<file path="src/rtl/led_sweep_ctrl.sv">
// LED bar sequencer: fill/drain, running dot, bouncing dot and blink-all patterns
// with start/stop/pause control. Define LED_SWEEP_DIR_EN to add the dir (bit-reverse) input.
module led_sweep_ctrl #(
    parameter int PRESCALE = 1_000_000,
    parameter int DIV_W    = 28,
    parameter int REPEAT   = 2
) (
    input  logic       CLK,
    input  logic       nrst,
    input  logic       start,
    input  logic       stop,
    input  logic       pause,
    input  logic [1:0] mode,
    input  logic [2:0] speed_sel,
`ifdef LED_SWEEP_DIR_EN
    input  logic       dir,
`endif
    output logic [7:0] O,
    output logic       busy,
    output logic       done
);

    typedef enum logic [1:0] {IDLE, RUN, PAUSE, DONE} state_t;

    state_t            state, state_d;
    logic [1:0]        mode_q, mode_d;
    logic [2:0]        spd_q, spd_d;
    logic [3:0]        step_q, step_d;
    logic [7:0]        cycle_q, cycle_d;
    logic [DIV_W-1:0]  presc_q, presc_d;
    logic [7:0]        o_q, o_d;
`ifdef LED_SWEEP_DIR_EN
    logic              dir_q, dir_d;
`endif

    logic [DIV_W-1:0]  term;
    logic              tick;
    logic [3:0]        last;
    logic [3:0]        step_adv;
    logic [7:0]        pat_start, pat_run;

    function automatic logic [3:0] last_step(input logic [1:0] m);
        case (m)
            2'd0:    return 4'd15;
            2'd1:    return 4'd7;
            2'd2:    return 4'd13;
            default: return 4'd1;
        endcase
    endfunction

    function automatic logic [7:0] pattern(input logic [1:0] m, input logic [3:0] s);
        logic [4:0] n;
        logic [3:0] pos;
        logic [7:0] pat;
        pat = 8'h00;
        n   = 5'd0;
        pos = 4'd0;
        case (m)
            2'd0: begin
                // lit count rises 1..8 then falls 8..1; bits fill from O[7] downward
                n   = (s < 4'd8) ? ({1'b0, s} + 5'd1) : (5'd16 - {1'b0, s});
                pat = 8'hFF << (5'd8 - n);
            end
            2'd1: pat = 8'h80 >> s;
            2'd2: begin
                pos = (s < 4'd8) ? s : (4'd14 - s);
                pat = 8'h80 >> pos;
            end
            default: pat = (s == 4'd0) ? 8'hFF : 8'h00;
        endcase
        return pat;
    endfunction

`ifdef LED_SWEEP_DIR_EN
    function automatic logic [7:0] rev8(input logic [7:0] v);
        logic [7:0] r;
        for (int i = 0; i < 8; i++) r[i] = v[7-i];
        return r;
    endfunction
`endif

    assign term     = (DIV_W'(PRESCALE) << spd_q) - DIV_W'(1);
    assign tick     = (presc_q == term);
    assign last     = last_step(mode_q);
    assign step_adv = (step_q == last) ? 4'd0 : (step_q + 4'd1);

    always_comb begin
        // NOTE: every always_comb output gets a default first so no path can infer a latch.
        pat_start = pattern(mode, 4'd0);
        pat_run   = pattern(mode_q, step_adv);
`ifdef LED_SWEEP_DIR_EN
        if (dir)   pat_start = rev8(pat_start);
        if (dir_q) pat_run   = rev8(pat_run);
`endif
    end

    always_comb begin
        state_d = state;
        mode_d  = mode_q;
        spd_d   = spd_q;
        step_d  = step_q;
        cycle_d = cycle_q;
        presc_d = presc_q;
        o_d     = o_q;
`ifdef LED_SWEEP_DIR_EN
        dir_d   = dir_q;
`endif
        case (state)
            IDLE: begin
                if (start && !stop) begin
                    state_d = RUN;
                    mode_d  = mode;
                    spd_d   = speed_sel;
`ifdef LED_SWEEP_DIR_EN
                    dir_d   = dir;
`endif
                    step_d  = 4'd0;
                    cycle_d = 8'd0;
                    presc_d = '0;
                    o_d     = pat_start;
                end
            end
            RUN: begin
                // stop beats pause, pause beats the step tick
                if (stop) begin
                    state_d = IDLE;
                    o_d     = 8'h00;
                end else if (pause) begin
                    state_d = PAUSE;
                end else if (tick) begin
                    presc_d = '0;
                    step_d  = step_adv;
                    o_d     = pat_run;
                    if (step_q == last) begin
                        if (REPEAT != 0 && (cycle_q + 8'd1) == 8'(REPEAT)) begin
                            state_d = DONE;
                            o_d     = 8'h00;
                        end else if (REPEAT != 0) begin
                            cycle_d = cycle_q + 8'd1;
                        end
                    end
                end else begin
                    presc_d = presc_q + DIV_W'(1);
                end
            end
            PAUSE: begin
                if (stop) begin
                    state_d = IDLE;
                    o_d     = 8'h00;
                end else if (pause) begin
                    state_d = RUN;
                end
            end
            default: begin
                state_d = IDLE;
                o_d     = 8'h00;
            end
        endcase
    end

    always_ff @(posedge CLK or negedge nrst) begin
        if (!nrst) begin
            state   <= IDLE;
            mode_q  <= 2'd0;
            spd_q   <= 3'd0;
            step_q  <= 4'd0;
            cycle_q <= 8'd0;
            presc_q <= '0;
            o_q     <= 8'h00;
`ifdef LED_SWEEP_DIR_EN
            dir_q   <= 1'b0;
`endif
        end else begin
            // NOTE: sequential state uses non-blocking assignments so all registers update together.
            state   <= state_d;
            mode_q  <= mode_d;
            spd_q   <= spd_d;
            step_q  <= step_d;
            cycle_q <= cycle_d;
            presc_q <= presc_d;
            o_q     <= o_d;
`ifdef LED_SWEEP_DIR_EN
            dir_q   <= dir_d;
`endif
        end
    end

    assign O    = o_q;
    assign busy = (state == RUN) || (state == PAUSE);
    assign done = (state == DONE);

endmodule

</file>
<file path="config.mk">
export PLATFORM = ihp-sg13g2
export DESIGN_NAME = led_sweep_ctrl
export DESIGN_NICKNAME = d
export VERILOG_FILES = /design/src/rtl/led_sweep_ctrl.sv
export SDC_FILE = /design/constraint.sdc
export NUM_CORES = 1
export LEC_CHECK = 0
export ABC_AREA = 1
export CAP_MARGIN = 10
export CORE_MARGIN = 25
export CORE_UTILIZATION = 45
export CTS_CLUSTER_SIZE = 5
export DETAILED_ROUTE_END_ITERATION = 10
export DONT_BUFFER_PORTS = 1
export PLACE_DENSITY = 0.71
export SLEW_MARGIN = 20
export SYNTH_ARGS = -nofsm -noshare
export SYNTH_HDL_FRONTEND = slang
export SYNTH_SLANG_ARGS = --single-unit
</file>
<file path="constraint.sdc">
create_clock -name CLK -period 1.5 [get_ports CLK]
set_input_delay 0.15 -clock CLK [delete_from_list [all_inputs] [get_ports CLK]]
set_output_delay 0.15 -clock CLK [all_outputs]
set_load 0.05 [all_outputs]
</file>
==> impl_metrics.toml <==
[status]
status = "complete, but fails checks"
violations = "setup timing"

[route]
vias = 3635
drt_iter0_markers = 245
wirelength_um = 13300
firstDrtPassIters = 4
ant_nets = 0
routedWlPerCell_um = 21.7
route.detailed.drc = 0
viasPerCell = 5.93

[global_route]
grt_antenna_before_repair = 0
grt_pass1_vias = 3489
grt_max_degree = 56
grt_pass1_wl_um = 21300
grt_usage_pct = 6.22
grt_overflow = 0

[yosys]
synthCells = 473
yosys_register_bits = 55
synth_xor_area_share_pct = 4.28
synth_comb_area_leader = "simple AND/OR/NAND/NOR gates"
synth_fp_nets = 483
syn_area_um2 = 6440
synth_top_flop_cell = "dfrbpq_1"
synth_cell_types = 32
synth.area.mux_share_pct = 0.282
yosys.area_share.simple_pct = 33.4
synth_compound_area_share_pct = 11.5
synth_warnings = 1
syn_area_per_cell_um2 = 13.6
ys_seq_area_share_pct = 41.9

[final_layout]
final_common_cell = "buf_1"
layout_common_cells = "119 x buf_1, 57 x nand2_1, 51 x inv_1"
nFillCells = 731
diodes = 0
nets = 624
area_growth_pct = 24.3
final_layout_size_suffix_gt1_share_pct = 22.5

[clock_network]
clock_latency_ns = 0.24
clock_path_buffers = 2
cts_tree = "done"
htreeDepth = 3
numClockSinks = 55
cts-root-buf = "buf_4"
clk_pin_slew_ns = 0.05
cts_buffers = 9

[sta]
slew_headroom_pct = 80.8
maxSlewViolCount = 0
fin_crit_ns = 1.66
clock-skew-final_ns = 0.00396
hold_slack_ns = 0.00920
setup_viol = 41
grt_setup_unrepaired = "yes"
fin_ws_ns = -0.164
final_hold_viol_count = 0
final.setup.tns_ns = -3.80
max_freq_mhz = 601
period_share_pct = 111
worst_pin_slew_ns = 0.482
fanout_violations = 0

[power_and_ir_drop]
irDropWorstVdd_mv = 11.9
p_leak_nw = 422
powerDensity_nw_per_um2 = 712

[critical_path]
crit_fanout = 5
arrival_ns = 1.78
crit_required_ns = 1.61
end_kind = "flip-flop"
crit_path_start_kind = "flip-flop"
critPathKind = "reg -> reg"

[floorplanning]
die_h_um = 170
die_w_um = 170
core_um2 = 13900
ioPinCount = 20
initial_utilization_pct = 46.1
row_count = 31
fp.dieArea_um2 = 28800
taps = 0

[hold_path]
hold_class = "in -> async"

[flow_run]
cap_violations = 0

[placed_design]
io_buffers = 0
gp_congestion = 0.484
dpl.hpwl_um = 9570
preCtsSetupSlack_ns = -0.196
==> sequential cells by signal, indices dropped and copies added (netlist names) <==
register  count
spd_q         3
step_q        4
O             8
mode_q        2
presc_q      28
state         2
cycle_q       8
==> cells in the mapped netlist, types with 3 or more instances <==
master	count	area share, %
nor2_1	51	5.7
nor3_2	3	0.76
nand2b_1	9	1.3
nand2_1	70	7.9
inv_1	57	4.8
nand3_1	29	4.1
buf_8	6	2.2
o21ai_1	37	5.2
nand4_1	6	1.0
xor2_1	6	1.4
a21o_1	3	0.59
nor2b_1	7	0.99
inv_2	7	0.79
inv_4	3	0.51
a221oi_1	4	0.90
nor2_2	10	1.7
a22oi_1	5	0.84
nand2_2	18	3.0
nor3_1	22	3.1
and3_1	5	0.99
xnor2_1	13	2.9
nor4_1	8	1.4
dfrbpq_1	55	42
a21oi_1	28	3.9
==> worst max-delay path: stages, from the launching register on <==
cell	delay, ns
dfrbpq_2	0.21
inv_2	0.04
nand3_1	0.09
nand2_1	0.05
nand3_1	0.16
buf_2	0.15
inv_2	0.03
o21ai_1	0.12
nor3_2	0.14
nand2_2	0.11
buf_1	0.09
o21ai_1	0.05
o21ai_1	0.09
a21o_1	0.14
a21oi_1	0.07
==> path summary, 6_finish.rpt <==
| path | depth (start not counted) | start | end | slack, ns |
|---|---|---|---|---|
| max | 14 | mode_q[1] | O[0] | -0.16 |
| min | 0 | nrst | O[2] | 0.009 |
| max reg2reg | 14 | mode_q[1] | O[0] | -0.16 |
| min reg2reg | 2 | presc_q[5] | presc_q[5] | 0.30 |
| max in group asynchronous | 0 | nrst | presc_q[13] | 1.44 |
| min in group CLK | 2 | speed_sel[2] | spd_q[2] | 0.01 |
==> metal layers <==
metal   wire (um)  track usage [%]  part of all wire (%)
Metal5         12                0                 0.090
Metal4        529            0.188                   4.0
Metal3       5250             8.70                    40
Metal2       7490             16.9                    56
==> layout make-up <==
class	instances	area [um^2]	share of cell area [%]
Sequential cell	55	2720	33.9
Clock inverter	1	5.44	0.0680
Clock buffer	9	131	1.63
Timing Repair Buffer	139	1300	16.2
Multi-Input combinational cell	342	3440	42.9
Inverter	67	414	5.17
==> stage by stage <==
step,std cells,area (um^2),total power [mW],utilization [%]
after detailed placement,560,7000,4.71,50.2
after global routing,613,8000,6.03,57.4
after CTS,594,7450,5.40,53.4
final,613,8000,5.70,57.4
after global placement,560,7000,4.67,50.2
after floorplan,473,6440,4.16,-
==> cells by family after synthesis <==
kind of cell	after synthesis
buffers and inverters	76
AO/OA/AOI/OAI	77
XOR/XNOR	19
flip-flops	55
multiplexers	1
AND/OR/NAND/NOR	245
==> power by group <==
group / internal [mW] / switching, mW
Combinational: 1.05 / 1.31
Clock: 0.224 / 0.313
Sequential: 2.44 / 0.360
Total: 3.72 / 1.98
==> what timing repair did <==
action | CTS | global route
setup buffers | 23 | 20
resized for setup | 36 | 55
pin swaps | 17 | 17
endpoints found under the hold margin | 1 | 1
endpoints found under the setup margin | 41 | 43
hold buffers | 1 | 1
Power figures use the tool's default switching activity.
